### config.mk
export PLATFORM = ihp-sg13g2
export DESIGN_NAME = mem_model_apb_requester
export DESIGN_NICKNAME = d
export VERILOG_FILES = /design/src/rtl/mem_model_apb_requester.sv
export SDC_FILE = /design/constraint.sdc
export NUM_CORES = 1
export LEC_CHECK = 0
export ABC_AREA = 1
export BUFFER_PORTS_ARGS = -buffer_cell sg13g2_buf_4
export CAP_MARGIN = 25
export CORE_ASPECT_RATIO = 1.4
export CORE_MARGIN = 20
export CORE_UTILIZATION = 30
export DETAILED_ROUTE_END_ITERATION = 6
export PLACE_DENSITY = 0.57
export SYNTH_ARGS = -nofsm -noshare
export SYNTH_HDL_FRONTEND = slang
export SYNTH_SLANG_ARGS = --single-unit
### constraint.sdc
create_clock -name pclk -period 1.3 [get_ports pclk]
set_input_delay 0.13 -clock pclk [delete_from_list [all_inputs] [get_ports pclk]]
set_output_delay 0.13 -clock pclk [all_outputs]
set_load 0.05 [all_outputs]
### src/rtl/mem_model_apb_requester.sv
// APB requester (manager) BFM: turns single command-port requests into APB transfers,
// one outstanding at a time, with an optional PREADY wait timeout.
//
// state  | meaning
// IDLE   | bus idle, cmd_ready high, command captured on handshake
// SETUP  | psel=1, penable=0, always exactly one cycle
// ACCESS | psel=1, penable=1, waiting for pready or the wait limit
module mem_model_apb_requester #(
  parameter int ADDRWIDTH = 32,
  parameter int DATAWIDTH = 32,
  parameter int TIMEOUT   = 256
) (
  input  logic                   pclk,
  input  logic                   presetn,
  input  logic                   cmd_valid,
  output logic                   cmd_ready,
  input  logic                   cmd_write,
  input  logic [ADDRWIDTH-1:0]   cmd_addr,
  input  logic [DATAWIDTH-1:0]   cmd_wdata,
  input  logic [DATAWIDTH/8-1:0] cmd_strb,
  input  logic [2:0]             cmd_prot,
  output logic                   rsp_valid,
  output logic [DATAWIDTH-1:0]   rsp_rdata,
  output logic                   rsp_err,
  output logic                   rsp_timeout,
  output logic                   psel,
  output logic                   penable,
  output logic                   pwrite,
  output logic [ADDRWIDTH-1:0]   paddr,
  output logic [DATAWIDTH-1:0]   pwdata,
  output logic [DATAWIDTH/8-1:0] pstrb,
  output logic [2:0]             pprot,
  input  logic [DATAWIDTH-1:0]   prdata,
  input  logic                   pready,
  input  logic                   pslverr
);

  localparam int STRBWIDTH = DATAWIDTH / 8;
  // Keep the counter at least one bit wide so TIMEOUT=0 still elaborates.
  localparam int CNTWIDTH = (TIMEOUT > 0) ? $clog2(TIMEOUT + 1) : 1;
  localparam logic [CNTWIDTH-1:0] CNT_LAST = (TIMEOUT > 0) ? CNTWIDTH'(TIMEOUT - 1) : '0;

  typedef enum logic [1:0] {
    ST_IDLE,
    ST_SETUP,
    ST_ACCESS
  } state_t;

  state_t                 state, state_nxt;
  logic [CNTWIDTH-1:0]    wait_cnt, wait_cnt_nxt;
  logic                   psel_nxt, penable_nxt, pwrite_nxt;
  logic [ADDRWIDTH-1:0]   paddr_nxt;
  logic [DATAWIDTH-1:0]   pwdata_nxt;
  logic [STRBWIDTH-1:0]   pstrb_nxt;
  logic [2:0]             pprot_nxt;
  logic                   rsp_valid_nxt, rsp_err_nxt, rsp_timeout_nxt;
  logic [DATAWIDTH-1:0]   rsp_rdata_nxt;
  logic                   timeout_hit;

  assign cmd_ready   = (state == ST_IDLE);
  // wait_cnt counts completed wait cycles, so it equals TIMEOUT-1 in the TIMEOUT-th ACCESS cycle.
  assign timeout_hit = (TIMEOUT != 0) && (wait_cnt == CNT_LAST);

  always_ff @(posedge pclk or negedge presetn) begin
    if (!presetn) begin
      state       <= ST_IDLE;
      wait_cnt    <= '0;
      psel        <= 1'b0;
      penable     <= 1'b0;
      pwrite      <= 1'b0;
      paddr       <= '0;
      pwdata      <= '0;
      pstrb       <= '0;
      pprot       <= '0;
      rsp_valid   <= 1'b0;
      rsp_rdata   <= '0;
      rsp_err     <= 1'b0;
      rsp_timeout <= 1'b0;
    end else begin
      state       <= state_nxt;
      wait_cnt    <= wait_cnt_nxt;
      psel        <= psel_nxt;
      penable     <= penable_nxt;
      pwrite      <= pwrite_nxt;
      paddr       <= paddr_nxt;
      pwdata      <= pwdata_nxt;
      pstrb       <= pstrb_nxt;
      pprot       <= pprot_nxt;
      rsp_valid   <= rsp_valid_nxt;
      rsp_rdata   <= rsp_rdata_nxt;
      rsp_err     <= rsp_err_nxt;
      rsp_timeout <= rsp_timeout_nxt;
    end
  end

  always_comb begin
    state_nxt       = state;
    wait_cnt_nxt    = wait_cnt;
    psel_nxt        = psel;
    penable_nxt     = penable;
    pwrite_nxt      = pwrite;
    paddr_nxt       = paddr;
    pwdata_nxt      = pwdata;
    pstrb_nxt       = pstrb;
    pprot_nxt       = pprot;
    rsp_valid_nxt   = 1'b0;
    rsp_rdata_nxt   = rsp_rdata;
    rsp_err_nxt     = rsp_err;
    rsp_timeout_nxt = rsp_timeout;

    unique case (state)
      ST_IDLE: begin
        if (cmd_valid && cmd_ready) begin
          state_nxt    = ST_SETUP;
          wait_cnt_nxt = '0;
          psel_nxt     = 1'b1;
          penable_nxt  = 1'b0;
          pwrite_nxt   = cmd_write;
          paddr_nxt    = cmd_addr;
          pwdata_nxt   = cmd_wdata;
          pstrb_nxt    = cmd_write ? cmd_strb : '0;
          pprot_nxt    = cmd_prot;
        end
      end

      ST_SETUP: begin
        state_nxt   = ST_ACCESS;
        penable_nxt = 1'b1;
      end

      ST_ACCESS: begin
        if (pready) begin
          state_nxt       = ST_IDLE;
          psel_nxt        = 1'b0;
          penable_nxt     = 1'b0;
          rsp_valid_nxt   = 1'b1;
          rsp_err_nxt     = pslverr;
          rsp_timeout_nxt = 1'b0;
          rsp_rdata_nxt   = pwrite ? '0 : prdata;
        end else if (timeout_hit) begin
          state_nxt       = ST_IDLE;
          psel_nxt        = 1'b0;
          penable_nxt     = 1'b0;
          rsp_valid_nxt   = 1'b1;
          rsp_err_nxt     = 1'b1;
          rsp_timeout_nxt = 1'b1;
          rsp_rdata_nxt   = '0;
        end else if (wait_cnt != '1) begin
          wait_cnt_nxt = wait_cnt + 1'b1;
        end
      end

      default: begin
        state_nxt   = ST_IDLE;
        psel_nxt    = 1'b0;
        penable_nxt = 1'b0;
      end
    endcase
  end

endmodule

* After elaboration in Yosys (flattened, before gate mapping)
Index checks and enable logic that the tools add are counted.
** Word-level totals
- Output and inout bits :: 110
- Register bits :: 120
- Input bits :: 109
- Word-level logic and storage cells :: 58
** Operators by class
- $add $sub $neg :: 1
- Reduce and logical (&&, ||, !) cells :: 9
- Equal/unequal tests :: 9
- Bitwise gates (word level) :: 1
- Muxes and demuxes :: 25
** Operators with widths (number)
- two-way mux 32 bit :: 3
- two-way mux 9 bit :: 4
- case mux 9 bit (2 select lines) :: 1
- two-way mux 1 bit :: 10
- adder 9 x 1 -> 9 bit, second input constant :: 1
- == test 9 x 8 -> 1 bit, second input constant :: 1
- != test 9 bit, second input constant :: 1
- two-way mux 2 bit :: 3
- != test 2 bit, second input constant :: 3
- case mux 1 bit (3 select lines) :: 2
- case mux 2 bit (3 select lines) :: 1
- AND reduction 2 bit :: 3
- AND reduction 5 bit :: 1
- two-way mux 4 bit :: 1
- nonzero test 2 bit :: 2
- != test 3 bit, second input constant :: 1
- AND reduction 3 bit :: 1
- == test 2 x 1 -> 1 bit, second input constant :: 1
- == test 2 bit, second input constant :: 1
- logical NOT 2 bit :: 1
- != test 2 x 1 -> 1 bit, second input constant :: 1
- logical AND 1 bit :: 1
- NOT 1 bit :: 1

* Longest topological paths before layout
Gate-level depths: netlist of run 1.
- Depth in word-level cells :: 5
- Gate-level depth with buffers :: 8

* Least setup slack after synthesis of run 1
No wires, ideal clock.
- Path kind :: register to register
- Start :: register state[1]
- End :: register paddr[0]
- Arrival :: 1335 ps
- Setup slack :: -156 ps
- Stages on the path, launching flop included :: 6
- Period minus slack after synthesis :: 1456 ps
- Path through :: dfrbpq_1 nor2_1 nand2_1 buf_2 buf_2 mux2_1
** On the way
- Word-level cells in the longest chain between the ends :: 3
** Ends and longest elaborated chain
- start, declared :: RTL line 49 : state_t state, state_nxt;
- start signal, assigned :: RTL line 80 : state <= state_nxt;
- logical NOT 2 bit * :: RTL line 60 : assign cmd_ready = (state == ST_IDLE);
- net cmd_ready :: RTL line 16 : output logic cmd_ready,
- logical AND 1 bit :: RTL line 113 : if (cmd_valid && cmd_ready) begin
- AND reduction 2 bit (no line) *
- end signal, assigned :: RTL line 85 : paddr <= paddr_nxt;
- end, declared :: RTL line 29 : output logic [ADDRWIDTH-1:0] paddr,
Mark *: on every way through the listed nets, which the timed path passes. The rest lies on a longest branch.
A chain may end at the register's enable or synchronous reset.

* Worst setup path after layout of run 1
- Start :: register state[1]
- End :: register wait_cnt[6]
** On the way
- Word-level cells in the longest chain between the ends :: 4
- Elaborated cells on any way between the ends :: 10
- Those cells by class :: eq/ne (5); mux (1); reduce/logical (4)
** Ends and longest elaborated chain
- logical NOT 2 bit :: RTL line 60, 111
- logical AND 1 bit :: RTL line 113
- != test 2 x 1 -> 1 bit (no line)
- AND reduction 5 bit (no line)
- end signal, assigned :: RTL line 81 : wait_cnt <= wait_cnt_nxt;
- end, declared :: RTL line 50 : logic [CNTWIDTH-1:0] wait_cnt, wait_cnt_nxt;
Parallel ways exist; a longest one is shown, timed or not.

==> results of run 1 <==
[layout by cell type, fill, tap and decap left out, drive strengths merged, types with 5 or more instances in the layout]
cell type and n:
dlygate4sd3 105, inv 59, o21ai 43, nand3 5, a21oi 8, buf 328, nand4 32, nand2 25
mux2 67, nor2 8, dfrbpq 119
[sequential cells by signal, indices dropped and copies added (netlist names), 2 cells and up]
register / count
pprot: 3
wait_cnt: 9
pstrb: 4
pwdata: 32
rsp_rdata: 32
state: 2
paddr: 32
[layout make-up]
class,count,area [um2]
fill,1442,12700
sequential,119,5830
timing repair buffer,384,5490
multi-input combinational,195,2410
clock buffer,49,1500
clock inverter,9,49.0
inverter,50,274
[kinds of logic after synthesis]
group | after synthesis | synth area share (%)
flip-flops | 119 | 66.7
AND/OR/NAND/NOR | 75 | 8.10
buffers and inverters | 72 | 5.75
multiplexers | 67 | 13.9
AO/OA/AOI/OAI | 53 | 5.54
[per-stage QoR]
stage	instance area (um2)	total power [mW]	utilization (%)	hold slack [ps]	instances
after detailed placement	12300	15.1	43.4	291	643
final	15600	20.3	55.0	38.3	806
after floorplan	8740	12.0	-	227	386
after global routing	15600	21.1	55.0	25.7	806
after global placement	12300	15.1	43.4	283	643
after CTS	15600	20.5	55.0	15.3	806
[power by group]
part / internal, mW / switching [mW]
combinational: 3.03 / 4.29
clock: 3.66 / 1.43
sequential: 7.27 / 0.620
[worst min path at each step]
stage,endpoint,slack [ps],from
after floorplan,paddr[0],230,presetn
after global placement,wait_cnt[6],280,wait_cnt[6]
after detailed placement,rsp_timeout,290,rsp_timeout
after CTS,rsp_err,20,pslverr
after global routing,rsp_err,30,pslverr
final,rsp_err,40,pslverr
[critical path, delay by kind of cell, from the launching register on]
kind | cells | cell delay (ps)
AND/OR/NAND/NOR | 6 | 550
flip-flops | 1 | 240
buffers and inverters | 2 | 230
[metal layers]
metal   global-route usage [%]  part of all wire [%]
Metal2                    19.0                    56
Metal5                       0                     0
Metal4                       0                  0.84
Metal3                    11.2                    44
==> results.txt, run 1 <==
Worst relative slew slack: 90.5%
Worst-margin pin slew: 237 ps
Crit path from: state[1]
Via count: 4249
Final Wtd Congestion: 0.577
Max Freq: 869 MHz
CP max stage cell: dfrbpq_1
CTS tree: built
DRT antenna net count: 0
Initial antenna violation count: 0
Vias in the first global route: 4730
Crit Path Class: reg2reg
Syn Std Cell Area: 0.00874 mm2
Global route overflow: 0
Tmin final: 1150 ps
Area Overhead vs Synth: 78.0%
Antenna diodes: 0
Wire per inst: 30.1 um
Critical Path AT: 1390 ps
Fin Setup TNS: 0 ps
Pwr Density: 1300 mW/mm2
Input/output buffers: 218
Initial Util: 30.9%
CTS max path bufs: 3
Final setup vio count: 0
Metal2 Wirelength: 13.5 mm
Syn Nets: 495
Die Area: 0.0446 mm2
Total global-route track usage: 7.32%
Synth Instances: 386
Largest net degree at the start of global routing: 17
Worst-Skew Late Latency: 360 ps
Tap Cells: 0
Reg2Reg Launch Point: state[1]
DR pass1 iterations: 4
Avg Vias per Cell: 5.27
Critical path's largest stage delay: 240 ps
Critical Path Sink: wait_cnt[6]
Worst setup SP type: flip-flop
Max-cap viol count: 0
Core Box Area: 0.0283 mm2
Cts hold-fix bufs: 105
Prevailing post-synth register cell: dfrbpq_1
Post-cts resize count: 0
Final #Nets: 908
Slew Limit Fails: 0
Die Y-Extent: 242 um
Post-CTS Setup Bufs: 0
Clk root buf: buf_8
Inserted Clock Buffers: 49
Cell count of the worst hold path: 4
Proportion of layout cells with a drive suffix above 1: 37.0%
Hold WC Path Type: in2reg
Post-Route Skew: 5.88 ps
CTS clock-pin slew for the worst setup and hold paths: 20 ps
Worst reg2reg setup slack: 150 ps
Metal4 wire len: 204 um
CP Max Fanout: 7
Area contributors post-synth: dfrbpq_1 (67%), mux2_1 (14%), o21ai_1 (4.5%)
RSZ-0062 raised after global routing: no
First-pass GRT wire length: 35.9 mm
Synth top area share: 66.7%
Commonest cells in the netlist: dfrbpq_1 (119), mux2_1 (67), inv_1 (49), o21ai_1 (43), nand4_1 (32)
Final Hold Viols: 0
Max-fanout violation count: 1
Most frequent cell after synthesis: dfrbpq_1
Final wirelength: 24.3 mm
Crit path cell chain: nand2_2, nor2_1, nand2_1, nand2_1, buf_1, inv_1, nand2_1, nand2_1
Status: finished, violations left
Leading area contributor after synthesis: dfrbpq_1
Failing checks: fanout limit
P_leak: 975 nW
CP most frequent cell: nand2_1
Syn_area_per_cell: 22.6 um2
Clock sink count: 119
R2R Path End: wait_cnt[6]
DP Worst Slack: 154 ps
HPWL Detailed: 18.8 mm
YS warnings: 1
Peak VDD IR: 15100 uV
FF+latch count, synth: 119
Metal3 WL: 10.6 mm
Starting DRC count in detailed routing: 168
Final setup margin: 150 ps
Count of standard-cell rows: 52
Worst R2R Path Depth: 8
Required @ worst endpoint: 1540 ps
CP Capture Type: flip-flop
H-tree depth: 5
DRC: 0
# IOs: 219
Sequential area share after synthesis: 66.7%
Chip width: 184 um
Cell variety after synth: 21
Final period utilization: 88.5%
Power figures use the tool's default switching activity.
==> run 2: changes to the inputs <==
--- a/config.mk
+++ b/config.mk
@@ -11,3 +11,2 @@
 export CORE_ASPECT_RATIO = 1.4
-export CORE_MARGIN = 20
 export CORE_UTILIZATION = 30
--- a/constraint.sdc
+++ b/constraint.sdc
@@ -3,2 +3,2 @@
 set_output_delay 0.13 -clock pclk [all_outputs]
-set_load 0.05 [all_outputs]
+set_load 0.02 [all_outputs]
==> results.txt, run 2 (synthesized netlist as in run 1, its figures left out) <==
Final Wtd Congestion: 0.532 (-7.8%)
Hold WC Path Type: in2reg
Vias in the first global route: 4803 (+1.5%)
DRT antenna net count: 0 (unchanged)
Clock share of power: 27.7% (+2.6 points)
H-tree depth: 5 (unchanged)
RSZ-0062 raised after global routing: no
Fin Setup TNS: 0 ps (unchanged)
Hold WS: 27.5 ps (-10.8 ps)
DP Worst Slack: 66.5 ps (-87.2 ps)
Worst setup SP type: flip-flop
Die Area: 0.0425 mm2 (-4.7%)
Global route overflow: 0 (unchanged)
First-pass GRT wire length: 35.7 mm (-0.58%)
Tap Cells: 0 (unchanged)
Final period utilization: 92.8% (+4.4 points)
Max Freq: 829 MHz (-4.7%)
Final Hold Viols: 0 (unchanged)
Clk root buf: buf_8
Placed cell areas: 0.0122 mm2 (-0.69%)
Final instance area: 0.0155 mm2 (-0.62%)
Initial antenna violation count: 0 (unchanged)
Peak VDD IR: 10700 uV (-29%)
P_sw: 4.59 mW (-28%)
Proportion of layout cells with a drive suffix above 1: 36.1% (-0.91 points)
Max-fanout violation count: 1 (unchanged)
DRC: 0 (unchanged)
Final setup margin: 93.0 ps (-56.8 ps)
Clock sink count: 119 (unchanged)
Count of standard-cell rows: 53 (+1.9%)
Post-CTS Setup Bufs: 0 (unchanged)
Area Overhead vs Synth: 76.9%
Slew Limit Fails: 0 (unchanged)
Status: finished, violations left
Via count: 4341 (+2.2%)
Reg power frac: 42.9% (+4.0 points)
# IOs: 219 (unchanged)
Chip width: 179 um (-2.7%)
Total global-route track usage: 7.50% (+0.18 points)
CTS clock-pin slew for the worst setup and hold paths: 20 ps (about the same)
Worst relative slew slack: 90.5% (about the same)
Pwr Total: 18.4 mW (-9.2%)
Critical Path AT: 1440 ps (+50 ps)
Tmin final: 1210 ps (+56.8 ps)
Final #Nets: 909 (+0.11%)
Worst reg2reg setup slack: 90 ps (-60 ps)
Worst-margin pin slew: 238 ps (+1.20 ps)
CP Capture Type: flip-flop
Worst-Skew Late Latency: 360 ps (about the same)
DR pass1 iterations: 4 (unchanged)
Internal power: 13.8 mW (-0.79%)
Commonest non-fill, non-tap cell in the layout: buf_4
Logic gate share of total power: 29.4% (-6.7 points)
CP Max Fanout: 8 (+1)
Final setup vio count: 0 (unchanged)
Input/output buffers: 218 (unchanged)
CTS tree: built
Pwr Density: 1190 mW/mm2 (-8.6%)
Switch share: 24.9% (-6.3 points)
Post-Route Skew: 5.72 ps (-0.164 ps)
Wire per inst: 29.5 um (-2.0%)
Largest net degree at the start of global routing: 17 (unchanged)
Failing checks: fanout limit
Die Y-Extent: 237 um (-2.1%)
Avg Vias per Cell: 5.38 (+2.0%)
Largest regs: paddr: 32 flops, pwdata: 32 flops, rsp_rdata: 32 flops
Inserted Clock Buffers: 49 (unchanged)
Required @ worst endpoint: 1540 ps (about the same)
Starting DRC count in detailed routing: 193 (+15%)
Final wirelength: 23.8 mm (-1.9%)
Initial Util: 30.4% (-0.48 points)
Crit Path Class: reg2reg
Max-cap viol count: 0 (unchanged)
Antenna diodes: 0 (unchanged)
P_leak: 1010 nW (+3.7%)
CTS max path bufs: 3 (unchanged)
HPWL Detailed: 18.0 mm (-4.4%)
Most frequent cells in the layout: buf_4 (221), dfrbpq_1 (119), dlygate4sd3_1 (104), mux2_1 (67), inv_1 (58)
Core Box Area: 0.0288 mm2 (+1.6%)
[run 2: final timing paths]
path                        startpoint            to  cells after the start
max                        wait_cnt[0]  rsp_rdata[7]                      8
min                            pslverr       rsp_err                      4
max reg2reg                wait_cnt[0]  rsp_rdata[7]                      8
min reg2reg                   pstrb[2]      pstrb[2]                      2
max in group asynchronous      presetn     pwdata[6]                      4
min in group asynchronous      presetn     paddr[15]                      2
[run 2: routing by layer]
metal   part of all wire, %  wire [um]  vias up  track usage, %
Metal1                    -          -     2261               -
Metal2                   56      13400     2030            19.5
Metal3                   42      10000       50            11.2
Metal4                  1.7        406        0           0.157
Metal5                    0          0        -               0
[run 2: worst max-delay path, cell delays in order, from the launching register on]
cell and delay [ps]:
dfrbpq_1 220, nand2_2 90, nor3_2 180, nand2_2 120, nor2_2 70, nand2_2 70, nand2_2 100, buf_2 160
o21ai_1 80
[run 2: what timing repair did]
item                                   CTS  global route
setup endpoints to repair                0            16
endpoints found under the hold margin  104             0
gates resized for setup                  0             3
hold buffers                           104             0
[run 2: area by class of cell]
type                       count  area (um2)
sequential                   119        5830
inverter                      50         274
fill                        1472       13300
multi-input combinational    195        2410
clock inverter                 9        49.0
clock buffer                  49        1500
timing repair buffer         385        5390
[run 2: power by group through the flow]
| stage | combinational [mW] | clock (mW) | sequential [mW] |
|---|---|---|---|
| floorplan | 1.60 | 0 | 8.67 |
| global placement | 5.19 | 0 | 7.92 |
| detailed placement | 5.25 | 0 | 7.94 |
| CTS | 5.48 | 5.16 | 7.93 |
| global route | 5.79 | 5.36 | 8.06 |
| finish | 5.43 | 5.10 | 7.91 |
[run 2: stage by stage]
stage / util, % / instances
CTS: 53.7 / 807
finish: 53.8 / 807
global route: 53.8 / 807
global placement: 42.4 / 645
floorplan: - / 386
detailed placement: 42.4 / 645
==> run 3: changes to the inputs <==
Settings changed: CORE_UTILIZATION 30 to 49, PLACE_DENSITY 0.57 to 0.85.
==> results.txt, run 3 (synthesized netlist as in run 1, its figures left out) <==
Global route overflow: 0 (unchanged)
P_leak: 336 nW (-67%)
Hold WC Path Type: in2reg
Tmin final: 1210 ps (+7.57 ps)
Core Box Area: 0.0174 mm2 (-39%)
Non-filler cells, final: 803 (-0.50%)
Tap Cells: 0 (unchanged)
Peak VDD IR: 17800 uV (+66%)
CP most frequent cell: nand2_2
Final setup vio count: 0 (unchanged)
DR pass1 iterations: 4 (unchanged)
Final #Nets: 905 (-0.44%)
Die Area: 0.0285 mm2 (-33%)
CTS clock-pin slew for the worst setup and hold paths: 20 ps (about the same)
CP Capture Type: flip-flop
H-tree depth: 5 (unchanged)
# IOs: 219 (unchanged)
Pwr Density: 1230 mW/mm2 (+2.8%)
Largest net degree at the start of global routing: 17 (unchanged)
Largest regs: paddr: 32 flops, pwdata: 32 flops, rsp_rdata: 32 flops
Initial antenna violation count: 0 (unchanged)
Worst relative slew slack: 90.6% (+0.15 points)
Post-Route Skew: 8.50 ps (+2.78 ps)
Commonest non-fill, non-tap cell in the layout: buf_4
DRC: 0 (unchanged)
Wire per inst: 37.1 um (+26%)
Critical Path Sink: rsp_rdata[9]
Metal2 Wirelength: 18.2 mm (+36%)
Fill count: 401 (-73%)
Proportion of layout cells with a drive suffix above 1: 36.6% (+0.55 points)
Metal4 wire len: 2.80 mm (+590%)
Slew Limit Fails: 0 (unchanged)
Worst reg2reg setup slack: 90 ps (about the same)
CTS tree: built
Critical Path AT: 1450 ps (about the same)
Avg Vias per Cell: 6.25 (+16%)
Max-fanout violation count: 1 (unchanged)
Chip width: 148 um (-18%)
Max-cap viol count: 0 (unchanged)
First-pass GRT wire length: 42.7 mm (+20%)
Clk root buf: buf_8
Starting DRC count in detailed routing: 531 (+180%)
HPWL Detailed: 18.3 mm (+1.7%)
Area Overhead vs Synth: 76.8% (about the same)
RSZ-0062 raised after global routing: no
Reg2Reg Launch Point: wait_cnt[0]
Fin Setup TNS: 0 ps (unchanged)
Final wirelength: 29.8 mm (+25%)
CTS max path bufs: 3 (unchanged)
Clock sink count: 119 (unchanged)
Stages on worst setup path: 8 (unchanged)
CP max stage cell: dfrbpq_1
Crit path from: wait_cnt[0]
Worst-margin pin slew: 235 ps (-3.72 ps)
Max Freq: 823 MHz (-0.62%)
Multi-input gate area: 0.00241 mm2 (+0.30%)
Via count: 5021 (+16%)
Worst path top cell family by delay: simple AND/OR/NAND/NOR gates
Crit Path Class: reg2reg
R2R Path End: rsp_rdata[9]
Crit path cell chain: nand2_2, nor3_2, nand2_2, nor2_2, nand2_2, nand2_2, buf_1, o21ai_1
Input/output buffers: 218 (unchanged)
Initial Util: 50.2% (+20 points)
Final Wtd Congestion: 0.583 (+9.6%)
Critical path's largest stage delay: 220 ps (about the same)
Antenna diodes: 0 (unchanged)
Die Y-Extent: 193 um (-19%)
CP Max Fanout: 8 (unchanged)
Count of standard-cell rows: 41 (-23%)
DRT antenna net count: 0 (unchanged)
Most frequent cells in the layout: buf_4 (219), dfrbpq_1 (119), dlygate4sd3_1 (105), mux2_1 (67), inv_1 (58)
Worst setup SP type: flip-flop
Status: finished, violations left
Total global-route track usage: 14.2% (+6.7 points)
Inserted Clock Buffers: 49 (unchanged)
Failing checks: fanout limit
Register area: 0.00583 mm2 (unchanged)
Required @ worst endpoint: 1540 ps (about the same)
Vias in the first global route: 4945 (+3.0%)
Worst R2R Path Depth: 8 (unchanged)
Worst Path Buf+Inv: 1 (unchanged)
DP Cell Count: 638 (-1.1%)
Final Hold Viols: 0 (unchanged)
Final period utilization: 93.4% (+0.58 points)
Metal3 WL: 8.82 mm (-12%)
Worst-Skew Late Latency: 370 ps (about the same)
run 3: changes by cell type in the layout (fill, tap and decap cells not counted), sizes merged:
cell         before  now
buf             330  325
dlygate4sd3     104  105
run 3: how the worst min path moves through the flow:
stage | from | to | slack, ps | cells past startpoint
after detailed placement | wait_cnt[6] | wait_cnt[6] | 280 | 2
final | pslverr | rsp_err | 40 | 4
after global placement | pstrb[2] | pstrb[2] | 290 | 2
after global routing | pslverr | rsp_err | 20 | 4
after CTS | cmd_write | pstrb[3] | 10 | 3
after floorplan | presetn | paddr[0] | 230 | 0
run 3: routing by layer:
layer | part of all wire [%] | GRT usage [%]
Metal5 | 0.087 | 0
Metal4 | 9.4 | 1.82
Metal3 | 30 | 14.8
Metal2 | 61 | 44.3
run 3: stage by stage:
stage               power, mW  hold slack [ps]  util, %  worst slack (ps)  instance area [um2]
finish                   18.9             36.5     88.8              85.4                15500
detailed placement       13.2              285     69.8              99.8                12200
global placement         13.0              286     69.8               161                12200
global route             19.5             23.5     88.8              7.88                15500
floorplan                10.3              227        -               178                 8740
CTS                      18.6             14.0     88.6              68.5                15400
run 3: worst reg2reg max path: cells and delay by family (launching register included):
kind	cells	stage delay, ps
compound gates	1	100
buf+inv	1	200
flops	1	220
simple gates	6	560
run 3: power by group:
part	switching (mW)	internal [mW]
Sequential	0.779	7.27
Clock	1.53	3.66
Combinational	2.77	2.92
Total	5.09	13.8
run 3: layout make-up:
type,count,area share (%)
flip-flops and latches,119,37.7
repair buffers,381,34.8
multi-input cells,195,15.6
clock buffers,49,9.73
inverters,50,1.77
clock inverters,9,0.317
run 3: repair_timing:
item | CTS | global route
endpoints found under the hold margin | 104 | 0
endpoints found under the setup margin | 0 | 30
setup buffers | 0 | 2
hold buffers | 105 | 0
resized for setup | 0 | 4
